$ cat config.mk
export PLATFORM = ihp-sg13g2
export DESIGN_NAME = enc_secded_tx_flat
export DESIGN_NICKNAME = d
export VERILOG_FILES = /design/src/rtl/enc_secded_tx_if.sv /design/src/rtl/enc_secded_tx.sv /design/src/flat_wrapper.sv
export SDC_FILE = /design/constraint.sdc
export NUM_CORES = 1
export LEC_CHECK = 0
export ABC_AREA = 0
export BUFFER_PORTS_ARGS = -buffer_cell sg13g2_buf_2
export CAP_MARGIN = 5
export CORE_MARGIN = 20
export CORE_UTILIZATION = 55
export DETAILED_ROUTE_END_ITERATION = 10
export GPL_ROUTABILITY_DRIVEN = 0
export PLACE_DENSITY = 0.81
export SLEW_MARGIN = 20
export SYNTH_ARGS = -nofsm -noshare
export SYNTH_HDL_FRONTEND = slang
export SYNTH_SLANG_ARGS = --single-unit
$ cat constraint.sdc
create_clock -name clk -period 1.3 [get_ports clk]
set_input_delay 0.065 -clock clk [delete_from_list [all_inputs] [get_ports clk]]
set_output_delay 0.065 -clock clk [all_outputs]
set_load 0.005 [all_outputs]
$ cat src/rtl/enc_secded_tx_if.sv
// Handshake bundle for the SEC-DED transmit encoder: data/injection request
// in, codeword out. The width derivation matches the one inside enc_secded_tx.
interface enc_secded_tx_if #(
  parameter int DATA_DEPTH = 8
);
  function automatic int chk_bits(input int d);
    int r;
    r = 1;
    while ((1 << r) < d + r + 1) r++;
    return r;
  endfunction

  localparam int CHK      = chk_bits(DATA_DEPTH);
  localparam int CW_WIDTH = DATA_DEPTH + CHK + 1;
  localparam int PW       = $clog2(CW_WIDTH);

  logic [DATA_DEPTH-1:0] in_data;
  logic                  in_valid;
  logic                  in_ready;
  logic                  inj_en;
  logic [PW-1:0]         inj_pos;
  logic [CW_WIDTH-1:0]   out_code;
  logic                  out_valid;
  logic                  out_ready;

  modport slave (
    input  in_data, in_valid, inj_en, inj_pos, out_ready,
    output in_ready, out_code, out_valid
  );

  modport master (
    output in_data, in_valid, inj_en, inj_pos, out_ready,
    input  in_ready, out_code, out_valid
  );
endinterface

$ cat src/rtl/enc_secded_tx.sv
// SEC-DED Hamming encoder, 2-stage valid/ready pipeline with full backpressure,
// optional single-bit error injection and a wrapping delivered-word counter.
module enc_secded_tx #(
  parameter int DATA_DEPTH = 8,
  parameter int CNT_WIDTH  = 16
) (
  input  logic                 clk,
  input  logic                 rst,
  enc_secded_tx_if.slave       bus,
  output logic [CNT_WIDTH-1:0] enc_count
);
  function automatic int chk_bits(input int d);
    int r;
    r = 1;
    while ((1 << r) < d + r + 1) r++;
    return r;
  endfunction

  localparam int CHK      = chk_bits(DATA_DEPTH);
  localparam int CW_WIDTH = DATA_DEPTH + CHK + 1;
  localparam int PW       = $clog2(CW_WIDTH);

  // Data fills the non-power-of-two positions; each check bit then covers the
  // positions whose index has its bit set, and bit 0 makes overall parity even.
  function automatic logic [CW_WIDTH-1:0] encode(input logic [DATA_DEPTH-1:0] d);
    logic [CW_WIDTH-1:0] c;
    logic                p;
    int                  di;
    c  = '0;
    di = 0;
    for (int j = 1; j < CW_WIDTH; j++) begin
      if ((j & (j - 1)) != 0) begin
        c[j] = d[di];
        di++;
      end
    end
    for (int k = 0; k < CHK; k++) begin
      p = 1'b0;
      for (int j = 1; j < CW_WIDTH; j++)
        if (((j >> k) & 1) == 1) p = p ^ c[j];
      c[1 << k] = p;
    end
    c[0] = ^c;
    return c;
  endfunction

  logic [DATA_DEPTH-1:0] s1_data_q, s1_data_d;
  logic                  s1_inj_q, s1_inj_d;
  logic [PW-1:0]         s1_pos_q, s1_pos_d;
  logic                  s1_valid_q, s1_valid_d;
  logic [CW_WIDTH-1:0]   out_code_q, out_code_d;
  logic                  out_valid_q, out_valid_d;
  logic [CNT_WIDTH-1:0]  cnt_q, cnt_d;

  logic                  s2_load, in_ready, in_fire, out_fire, flip;
  logic [CW_WIDTH-1:0]   cw_clean, inj_mask;

  always_comb begin
    s2_load  = ~out_valid_q | bus.out_ready;
    in_ready = ~s1_valid_q | s2_load;
    in_fire  = bus.in_valid & in_ready;
    out_fire = out_valid_q & bus.out_ready;

    cw_clean = encode(s1_data_q);
    flip     = s1_inj_q && (int'(s1_pos_q) < CW_WIDTH);
    inj_mask = flip ? (CW_WIDTH'(1) << s1_pos_q) : '0;

    s1_data_d  = in_fire ? bus.in_data : s1_data_q;
    s1_inj_d   = in_fire ? bus.inj_en  : s1_inj_q;
    s1_pos_d   = in_fire ? bus.inj_pos : s1_pos_q;
    // Stage 1 drains into stage 2 and refills in the same cycle without a bubble.
    s1_valid_d = in_fire | (s1_valid_q & ~s2_load);

    out_valid_d = s2_load ? s1_valid_q : out_valid_q;
    out_code_d  = (s2_load & s1_valid_q) ? (cw_clean ^ inj_mask) : out_code_q;
    cnt_d       = cnt_q + CNT_WIDTH'(out_fire);
  end

  always_ff @(posedge clk) begin
    if (rst) begin
      s1_data_q   <= '0;
      s1_inj_q    <= 1'b0;
      s1_pos_q    <= '0;
      s1_valid_q  <= 1'b0;
      out_code_q  <= '0;
      out_valid_q <= 1'b0;
      cnt_q       <= '0;
    end else begin
      s1_data_q   <= s1_data_d;
      s1_inj_q    <= s1_inj_d;
      s1_pos_q    <= s1_pos_d;
      s1_valid_q  <= s1_valid_d;
      out_code_q  <= out_code_d;
      out_valid_q <= out_valid_d;
      cnt_q       <= cnt_d;
    end
  end

  assign bus.in_ready  = in_ready;
  assign bus.out_code  = out_code_q;
  assign bus.out_valid = out_valid_q;
  assign enc_count     = cnt_q;
endmodule

$ cat src/flat_wrapper.sv
// flat-port wrapper written by rule: the top's interface ports become plain ports
module enc_secded_tx_flat 
#(
  parameter int DATA_DEPTH = 8,
  parameter int CNT_WIDTH  = 16
)
  (clk, rst, enc_count, bus_in_data, bus_in_valid, bus_inj_en, bus_inj_pos, bus_out_ready, bus_in_ready, bus_out_code, bus_out_valid);
  enc_secded_tx_if #(.DATA_DEPTH(DATA_DEPTH)) bus_i ();
  input  logic clk;
  input  logic rst;
  output logic [CNT_WIDTH-1:0] enc_count;
  input wire logic [$bits(bus_i.in_data)-1:0] bus_in_data;
  input wire logic [$bits(bus_i.in_valid)-1:0] bus_in_valid;
  input wire logic [$bits(bus_i.inj_en)-1:0] bus_inj_en;
  input wire logic [$bits(bus_i.inj_pos)-1:0] bus_inj_pos;
  input wire logic [$bits(bus_i.out_ready)-1:0] bus_out_ready;
  output wire logic [$bits(bus_i.in_ready)-1:0] bus_in_ready;
  output wire logic [$bits(bus_i.out_code)-1:0] bus_out_code;
  output wire logic [$bits(bus_i.out_valid)-1:0] bus_out_valid;
  assign bus_i.in_data = bus_in_data;
  assign bus_i.in_valid = bus_in_valid;
  assign bus_i.inj_en = bus_inj_en;
  assign bus_i.inj_pos = bus_inj_pos;
  assign bus_i.out_ready = bus_out_ready;
  assign bus_in_ready = bus_i.in_ready;
  assign bus_out_code = bus_i.out_code;
  assign bus_out_valid = bus_i.out_valid;
  enc_secded_tx #(.DATA_DEPTH(DATA_DEPTH), .CNT_WIDTH(CNT_WIDTH)) u_core (.clk(clk), .rst(rst), .bus(bus_i), .enc_count(enc_count));
endmodule
# After elaboration in Yosys (flattened, before gate mapping)
# Index checks and enable logic that the tools add are counted.
[word_totals]
ff_bits = 44
output_inout_bits = 31
word_cells = 38
[op_classes]
n_addsub = 1
magnitude_cmp = 1
shifts = 1
n_mux = 1
bitwise_logic = 25
n_reduce_logical = 2
[op_table]
columns = ["operator", "n"]
rows = [
  ["16-bit by 1-bit adder with 16-bit output", 1],
  ["1-bit XOR", 14],
  ["13-bit two-way mux", 1],
  ["13-bit parity", 1],
  ["1-bit by 4-bit left shift with 13-bit output (first input constant)", 1],
  ["13-bit XOR", 1],
  ["1-bit bitwise AND", 4],
  ["4-bit < comparator (second input constant)", 1],
  ["1-bit inverter", 3],
  ["1-bit OR", 3],
  ["1-bit logical AND", 1],
]

# Logic depth before layout (Yosys ltp)
# Gate-level depths: netlist of run 1.
[logic_depth]
ltp_word = 6
ltp_mapped = 6
mapped_depth_nobuf = 6

# Worst setup path after synthesis of run 1
# OpenSTA, ideal clock, no wires.
[synth_timing]
path_kind = "register to register"
start = "register u_core.cnt_q[0], in the netlist u_core.enc_count[0]"
end = "register u_core.cnt_q[10], in the netlist u_core.enc_count[10]"
arrival_ns = 1.092
t_required_ns = 1.178
slack_ns = 0.086
stages_incl_launch_ff = 7
path_buffers = 0
synth_period_minus_slack_ns = 1.214
path_cell_list = "dfrbpq_1 and4_2 nand4_1 nor2_2 nand4_1 xor2_1 nor2_1"
[synth_via]
elab_chain_len = 1
[synth_rtl]
columns = ["item", "line_no", "text"]
rows = [
  ["start, declared", "enc_secded_tx.sv:53", "logic [CNT_WIDTH-1:0] cnt_q, cnt_d;"],
  ["start signal, assigned", "enc_secded_tx.sv:95", "cnt_q <= cnt_d;"],
  ["16-bit by 1-bit adder with 16-bit output", "enc_secded_tx.sv:76", "cnt_d = cnt_q + CNT_WIDTH'(out_fire);"],
]
# No other way between the ends.
# A chain may end at the register's enable or synchronous reset.

# Worst setup path in the final report of run 1
[layout_timing]
start = "register u_core.cnt_q[1], in the netlist u_core.enc_count[1]"
end = "register u_core.cnt_q[10], in the netlist u_core.enc_count[10]"
# The elaborated chain is that of the path after synthesis.

==> metrics, run 1 <==
crit end category flop; GRT Residual Overflow 0; CP arrival 1.37 ns; fin cells 359; TritonCTS Sinks 44; Nets 374; Hold Path Class in2reg; Clk pin slew, worst setup/hold paths 0.05 ns; TritonCTS buffer count 9; peak supply drop 7.11 mV; synthesis-to-finish area growth 26.4%; Max Cap Viol 0; routed len/inst 19.6 um; pwr dens 525 nW/um^2; reg-to-reg startpoint u_core.enc_count[1]; first-pass GRT wire length 10900 um; Tightest Pin Transition 0.200 ns; Area contributors post-synth dfrbpq_1 (53%), xnor2_1 (9.3%), nor2_1 (8.1%); Tapcell Cnt 0; Worst R2R Setup Slack 0.03 ns; via count 1802; dpl cell area 4830 sq um; min Tclk post-route 1.27 ns; CTS tree done; initial drt markers 62; Worst-Skew Late Latency 0.22 ns; cell type with the largest total area after synthesis dfrbpq_1; status complete, no violations; ANT nets after route 0; Yosys reg bits 44; vias per inst 5.02; clock buffer depth 2; Reg-to-Reg End u_core.enc_count[10]; vias in the first global route 1860; Die X 126 um; Setup Crit Path Kind reg2reg; Gate Count Post-Synth 241; Syn. warnings 1; hold path depth 3; Pleak 130 nW; # H-tree levels 3; Setup Viol. Count Final 0; I/O Buffers 47; pins over their fanout limit 0; Yosys cell types 23; number of max-slew violations in the final report 0; Reg2Reg Depth 7; drt pass-1 iters 4; core area 6780 sq um; I/O Pins 48; Diodes inserted 0; Hold Vio Cnt, Final 0; hold slack 0.0111 ns; Routed Wire Length 7030 um; post-synthesis sequential area ratio 0.533; worst hold start bus_inj_pos[1]; Rel. slew slack 0.920; most frequent cells in the layout buf_2 (50), nor2_1 (45), tiehi (44); most common cell after layout, fill and taps aside buf_2; layout cell share with drive strength beyond 1 0.178; Residual DRC 0; Overall Global Routing Usage 0.0624; critical-path maximum fanout 6; critical path required time 1.40 ns; DIE HEIGHT 126 um; element type at the critical path start flop; Avg Inst Size Synth 16.8 sq um; Core Util, Final 0.753; setup TNS 0 ns; Tcrit/Tclk final 0.977; Layout Skew 0.00524 ns; Synth top area share 0.533; Design Area, Final 5110 sq um; placed insts 336; Initial Util 0.596; WHS Endpoint u_core.s1_pos_q[1]; post-synthesis cell area 4040 sq um; largest net degree at the start of global routing 9; die area 15800 sq um; FMAX 0.788 GHz; initial antenna violation count 0; post-DP HPWL 5640 um; CTS root buf buf_4; Site Rows 21
[registers in the layout, summed over array words and instances, names as in the netlist]
register and cells:
u_core.bus.out_code 13, u_core.s1_pos_q 4, u_core.s1_valid_q 1, u_core.s1_inj_q 1
u_core.enc_count 16, u_core.s1_data_q 8, u_core.bus.out_valid 1
[cell type report]
cell class | count | area, sq um
clock buffers | 9 | 131
clock inverters | 4 | 21.8
fillers | 311 | 1670
inverters | 3 | 16.3
multi-input cells | 184 | 1800
flip-flops and latches | 44 | 2160
tie cells | 44 | 319
repair buffers | 71 | 668
[synthesized netlist by cell type]
library cell / n
nor4_1: 1
and4_1: 1
tiehi: 1
o21ai_1: 2
nor2_1: 45
nand3_1: 8
nor2_2: 1
or2_1: 1
xor2_1: 16
or4_1: 1
dfrbpq_1: 44
and2_1: 3
and4_2: 1
nand2b_1: 6
nor3_1: 6
nand2_1: 35
nand4_1: 2
nor3_2: 1
a21oi_1: 25
inv_1: 3
xnor2_1: 26
buf_1: 9
nand3b_1: 3
[what timing repair did]
item                                    4_1_cts  5_1_grt
pin swaps                                     1        4
setup buffers                                 3        1
endpoints found under the hold margin         3        3
gates resized for setup                       0        2
endpoints found under the setup margin        1        4
hold buffers                                  3        3
[cell families after synthesis]
logic type	synth area share
simple gates	0.233
compound gates	0.0606
xor+xnor	0.151
flops	0.533
buf+inv	0.0202
other cells	0.00180
[power breakdown]
part	switching (W)	internal, W
logic	0.000111	0.000101
registers	0.0000298	0.00188
clock network	0.000297	0.000264
[how the worst max path moves through the flow]
stage                             start                    to  slack [ns]  cells past startpoint
global route        u_core.enc_count[1]   u_core.enc_count[8]       -0.02                      8
global placement    u_core.enc_count[0]  u_core.enc_count[10]        0.06                      7
finish              u_core.enc_count[1]  u_core.enc_count[10]        0.03                      7
floorplan           u_core.enc_count[0]  u_core.enc_count[10]        0.09                      6
CTS                 u_core.enc_count[0]  u_core.enc_count[15]       0.002                      7
detailed placement  u_core.enc_count[0]  u_core.enc_count[10]        0.01                      7
[critical path, stage by stage (launching register included)]
cell and delay (ns):
dfrbpq_1 0.22, and4_2 0.23, nand4_1 0.13, buf_2 0.12, nor2_2 0.11, nand4_1 0.16, xor2_1 0.13, nor2_1 0.06
[per-stage QoR]
stage	power, W	setup slack (ns)
after detailed placement	0.00213	0.0135
after CTS	0.00269	0.00160
after floorplan	0.00206	0.0856
after global routing	0.00277	-0.0166
after global placement	0.00213	0.0637
final	0.00268	0.0305
[routing by layer]
metal | vias up | track usage | wire length [um]
Metal5 | - | 0 | 0
Metal4 | 0 | 0 | 93
Metal3 | 20 | 0.0975 | 3040
Metal2 | 779 | 0.160 | 3900
Metal1 | 1003 | - | -
(Power assumes the default switching activity.)
==> run 2: changes to the inputs <==
--- a/config.mk
+++ b/config.mk
@@ -5,14 +5,14 @@
 export SDC_FILE = /design/constraint.sdc
 export NUM_CORES = 1
 export LEC_CHECK = 0
-export ABC_AREA = 0
+export ABC_AREA = 1
 export BUFFER_PORTS_ARGS = -buffer_cell sg13g2_buf_2
 export CAP_MARGIN = 5
 export CORE_MARGIN = 20
 export CORE_UTILIZATION = 55
 export DETAILED_ROUTE_END_ITERATION = 10
 export GPL_ROUTABILITY_DRIVEN = 0
-export PLACE_DENSITY = 0.81
+export PLACE_DENSITY = 0.82
 export SLEW_MARGIN = 20
 export SYNTH_ARGS = -nofsm -noshare
 export SYNTH_HDL_FRONTEND = slang
==> metrics, run 2 <==
Yosys cell types 19; slowest cell on the critical path dfrbpq_1; Main synth FF type dfrbpq_1; Max Cap Viol 0; Routed Wire Length 7080 um; switching power 0.000466 W; CP arrival 1.57 ns; layout cell share with drive strength beyond 1 0.204; number of max-slew violations in the final report 0; Rel. slew slack 0.908; most common cell after layout, fill and taps aside buf_2; die area 15500 sq um; Synth top area share 0.551; ANT nets after route 0; length of routed Metal4 wiring 166 um; failing checks setup timing; drt pass-1 iters 4; Setup Viol. Count Final 5; Overall Global Routing Usage 0.0643; Yosys reg bits 44; critical-path maximum fanout 3; initial antenna violation count 0; crit path cell chain nand3_1 > nor3_2 > nand4_1 > nor3_2 > nand4_1 > buf_2 > nor3_2 > buf_2 > nand4_1 > nand2_1 > nor2b_2; Hold Path Class in2reg; Overall Power 0.00275 W; Pleak 129 nW; Worst R2R Setup Slack -0.15 ns; vias in the first global route 1878; # H-tree levels 3; Clk network pwr share 0.202; vias per inst 5.11; internal power 0.00228 W; Clk pin slew, worst setup/hold paths 0.05 ns; via count 1856; Site Rows 21; element type at the critical path start flop; TritonCTS Sinks 44; core area 6670 sq um; largest net degree at the start of global routing 9; most frequent cells after synthesis dfrbpq_1 (44), inv_1 (31), a21oi_1 (30); Tcrit/Tclk final 1.11; post-synthesis cell area 3910 sq um; Worst Slack Setup Final -0.148 ns; Tightest Pin Transition 0.231 ns; max FFs per register 16; most numerous cell in the Yosys netlist dfrbpq_1; register area 2160 sq um; Routed Metal2 length 3880 um; initial drt markers 58; Worst-Skew Late Latency 0.23 ns; min Tclk post-route 1.45 ns; critical path's top delay family simple AND/OR/NAND/NOR gates; dpl cell area 4780 sq um; Setup Slack @ Placement -0.144 ns; multi-input logic area 1550 sq um; crit-path max cell delay 0.19 ns; Syn. warnings 1; GRT Residual Overflow 0; Setup Crit Path Kind reg2reg; Area contributors post-synth dfrbpq_1 (55%), xnor2_1 (8.9%), a21oi_1 (7.0%); critical path required time 1.42 ns; register share of total power 0.704; Diodes inserted 0; routed len/inst 19.5 um; crit end category flop; post-synthesis sequential area ratio 0.551; first-pass GRT wire length 11100 um; Net Sw Frac 0.170; I/O Buffers 47; Tapcell Cnt 0; status finished with violations; Metal3 wire length 3040 um; clock buffer depth 2; most frequent cells in the layout buf_2 (50), tiehi (44), dfrbpq_1 (43); cell type with the largest total area after synthesis dfrbpq_1; I/O Pins 48; Hold Vio Cnt, Final 0; DIE HEIGHT 124 um; Layout Skew 0.00322 ns; Gate Count Post-Synth 238; post-DP HPWL 5620 um; peak supply drop 5.58 mV; FMAX 0.690 GHz; Nets 378; CTS root buf buf_4; Comb pwr share 0.094; Design Area, Final 5020 sq um; TritonCTS buffer count 9; Initial Util 0.587; Avg Inst Size Synth 16.4 sq um; RSZ-0062 raised after global routing true; Filler Cell Count 306; Residual DRC 0; synthesis-to-finish area growth 28.3%; CTS tree done; pwr dens 547 nW/um^2; Die X 124 um; Buffers & Inverters on Critical Path 2; pins over their fanout limit 0
[run 2: cell types whose count changed after synthesis, sizes merged, moves of 3 or more]
cell | previous run | this run
a21oi | 25 | 30
inv | 3 | 31
nand2 | 35 | 14
nand2b | 6 | 1
nand3b | 3 | 0
nor2 | 46 | 20
nor3 | 7 | 21
o21ai | 2 | 27
xor2 | 16 | 3
[run 2: layout make-up]
class | instances | share of cell area
Inverter | 31 | 0.0343
Timing Repair Buffer | 77 | 0.133
Sequential cell | 44 | 0.430
Clock buffer | 9 | 0.0260
Multi-Input combinational cell | 154 | 0.309
Tie cell | 44 | 0.0636
Clock inverter | 4 | 0.00434
[run 2: repair_timing]
item | in CTS | in global routing
pin swaps | 1 | 4
setup buffers | 9 | 3
hold buffers | 0 | 0
resized for setup | 7 | 5
endpoints found under the setup margin | 5 | 9
[run 2: through the flow]
| step | hold slack (ns) | util | std cells | setup TNS, ns |
|---|---|---|---|---|
| 6_report | 0.0225 | 0.753 | 363 | -0.530 |
| 2_1_floorplan | 0.124 | - | 281 | -0.318 |
| 4_1_cts | 0.0213 | 0.751 | 366 | -0.278 |
| 5_1_grt | 0.0229 | 0.753 | 363 | -1.07 |
| 3_3_place_gp | 0.249 | 0.716 | 345 | -0.0911 |
| 3_5_place_dp | 0.257 | 0.716 | 345 | -0.404 |
[run 2: tightest hold or removal path: stages]
cell,delay [ns]
buf_2,0.06
inv_1,0.03
a21oi_1,0.05
[run 2: per-layer routing]
layer   part of all wire  vias up  global-route usage
Metal1                 -     1026                   -
Metal4             0.023        0                   0
Metal3              0.43       40               0.101
Metal5                 0        -                   0
Metal2              0.55      790               0.164
[run 2: cell families (layout without fill, tap and decap cells)]
family                 after synthesis  after routing  share of synthesized area
flip-flops                          44             44                      0.551
XOR/XNOR                            27             27                      0.100
AND/OR/NAND/NOR                     70             70                      0.157
AO/OA/AOI/OAI                       57             57                      0.132
buffers and inverters               39            121                     0.0580
other                                1             44                    0.00186
[run 2: final timing paths]
| check | startpoint | endpoint | cells past startpoint |
|---|---|---|---|
| setup / recovery | u_core.enc_count[0] | u_core.enc_count[15] | 11 |
| hold / removal | bus_in_valid | u_core.s1_valid_q | 3 |
| setup reg to reg | u_core.enc_count[0] | u_core.enc_count[15] | 11 |
| hold reg to reg | u_core.s1_pos_q[3] | u_core.s1_pos_q[3] | 2 |
[run 2: power by group through the flow]
stage                     sequential, W  clock (W)  combinational, W
after detailed placement        0.00196          0          0.000255
after global placement          0.00195          0          0.000246
after floorplan                 0.00195          0          0.000169
after global routing            0.00194   0.000620          0.000288
after CTS                       0.00193   0.000564          0.000256
final                           0.00193   0.000555          0.000257
==> run 3: changes to the inputs <==
--- a/config.mk
+++ b/config.mk
@@ -9,10 +9,10 @@
 export BUFFER_PORTS_ARGS = -buffer_cell sg13g2_buf_2
 export CAP_MARGIN = 5
 export CORE_MARGIN = 20
-export CORE_UTILIZATION = 55
+export CORE_UTILIZATION = 49
 export DETAILED_ROUTE_END_ITERATION = 10
 export GPL_ROUTABILITY_DRIVEN = 0
-export PLACE_DENSITY = 0.82
+export PLACE_DENSITY = 0.77
 export SLEW_MARGIN = 20
 export SYNTH_ARGS = -nofsm -noshare
 export SYNTH_HDL_FRONTEND = slang
==> constraint.sdc (replaced) <==
create_clock -name clk -period 1.2 [get_ports clk]
set_input_delay 0.06 -clock clk [delete_from_list [all_inputs] [get_ports clk]]
set_output_delay 0.06 -clock clk [all_outputs]
set_load 0.005 [all_outputs]
==> metrics, run 3 (synthesized netlist as in run 2, its figures left out) <==
status finished with violations; failing checks setup timing; Clk pin slew, worst setup/hold paths 0.05 ns; hold path depth 3; CP most frequent cell nor3_2; peak supply drop 9.14 mV; Tightest Pin Transition 0.255 ns; TritonCTS buffer count 9; Tcrit/Tclk final 1.22; drt pass-1 iters 4; critical-path maximum fanout 3; Initial Util 0.530; crit path cell chain nand3_1 > nor3_2 > nand4_1 > nor3_2 > nand4_1 > nor3_2 > buf_2 > and2_1 > nor2_1 > nor2_1; pwr dens 584 nW/um^2; post-DP HPWL 5800 um; I/O Pins 48; CP Depth 10; element type at the critical path start flop; I/O Buffers 47; min Tclk post-route 1.46 ns; vias in the first global route 1999; Hold Vio Cnt, Final 0; Pleak 164 nW; clock buffer depth 2; vias per inst 5.10; slowest cell on the critical path dfrbpq_2; Residual DRC 0; initial drt markers 99; Rel. slew slack 0.898; TritonCTS Sinks 44; Worst Slack Setup Final -0.260 ns; Setup Viol. Count Final 8; dpl cell area 4820 sq um; initial antenna violation count 0; first-pass GRT wire length 12200 um; Design Area, Final 5140 sq um; CP arrival 1.58 ns; crit end category flop; core area 7380 sq um; GRT Residual Overflow 0; Layout Skew 0.00859 ns; number of max-slew violations in the final report 0; Hold Path Class in2reg; DIE HEIGHT 129 um; ANT nets after route 0; FMAX 0.685 GHz; Core Util, Final 0.696; Nets 391; largest net degree at the start of global routing 9; fin cells 376; critical path's top delay family simple AND/OR/NAND/NOR gates; hold buffers post-CTS 0; synthesis-to-finish area growth 31.4%; setup TNS -1.22 ns; Setup Crit Path Kind reg2reg; Site Rows 22; Overall Global Routing Usage 0.0675; routed len/inst 20.3 um; CTS root buf buf_4; crit-path max cell delay 0.20 ns; RSZ-0062 raised after global routing true; pins over their fanout limit 0; # H-tree levels 3; hold slack 0.0248 ns; Die X 129 um; CTS tree done; Worst-Skew Late Latency 0.24 ns; die area 16700 sq um; max FFs per register 16; Buffers & Inverters on Critical Path 1; Reg2Reg Depth 10; most common cell after layout, fill and taps aside buf_2; layout cell share with drive strength beyond 1 0.215; Routed Wire Length 7630 um; Max Cap Viol 0; Diodes inserted 0; most frequent cells in the layout buf_2 (51), tiehi (44), dfrbpq_1 (42); placed insts 351; Tapcell Cnt 0; critical path required time 1.32 ns; via count 1917
run 3: cell type report:
class | instances | area (sq um)
inverters | 31 | 176
clock inverters | 4 | 21.8
multi-input cells | 154 | 1570
clock buffers | 9 | 131
fillers | 374 | 2250
flip-flops and latches | 44 | 2160
repair buffers | 90 | 762
tie cells | 44 | 319
run 3: timing repair:
item | CTS | global route
setup buffers | 18 | 8
pin swaps | 3 | 9
setup endpoints to repair | 7 | 20
cloned | 0 | 0
gates resized for setup | 8 | 12
run 3: metal layers:
| layer | wire length (um) | track usage | vias to the layer above |
|---|---|---|---|
| Metal1 | - | - | 1048 |
| Metal2 | 4360 | 0.185 | 841 |
| Metal3 | 3160 | 0.0957 | 28 |
| Metal4 | 104 | 0 | 0 |
| Metal5 | 0 | 0 | - |
run 3: report_power, final:
group / internal (W) / switching (W) / total [W]
clock network: 0.000285 / 0.000335 / 0.000621
logic: 0.000125 / 0.000160 / 0.000285
registers: 0.00206 / 0.0000352 / 0.00210
run 3: tightest hold or removal path: stages:
cell	delay, ns
buf_2	0.06
o21ai_1	0.08
a21oi_1	0.03
run 3: through the flow:
stage	worst slack (ns)	total power, W
6_report	-0.260	0.00300
3_5_place_dp	-0.244	0.00240
2_1_floorplan	-0.257	0.00230
3_3_place_gp	-0.183	0.00239
4_1_cts	-0.242	0.00301
5_1_grt	-0.385	0.00310
run 3: final timing paths:
kind                                        endpoint  slack, ns                 from
worst max-delay path            u_core.enc_count[14]      -0.26  u_core.enc_count[0]
worst min-delay path             u_core.s1_data_q[2]       0.02       bus_in_data[2]
worst max register to register  u_core.enc_count[14]      -0.26  u_core.enc_count[0]
worst min register to register       u_core.s1_inj_q       0.30      u_core.s1_inj_q
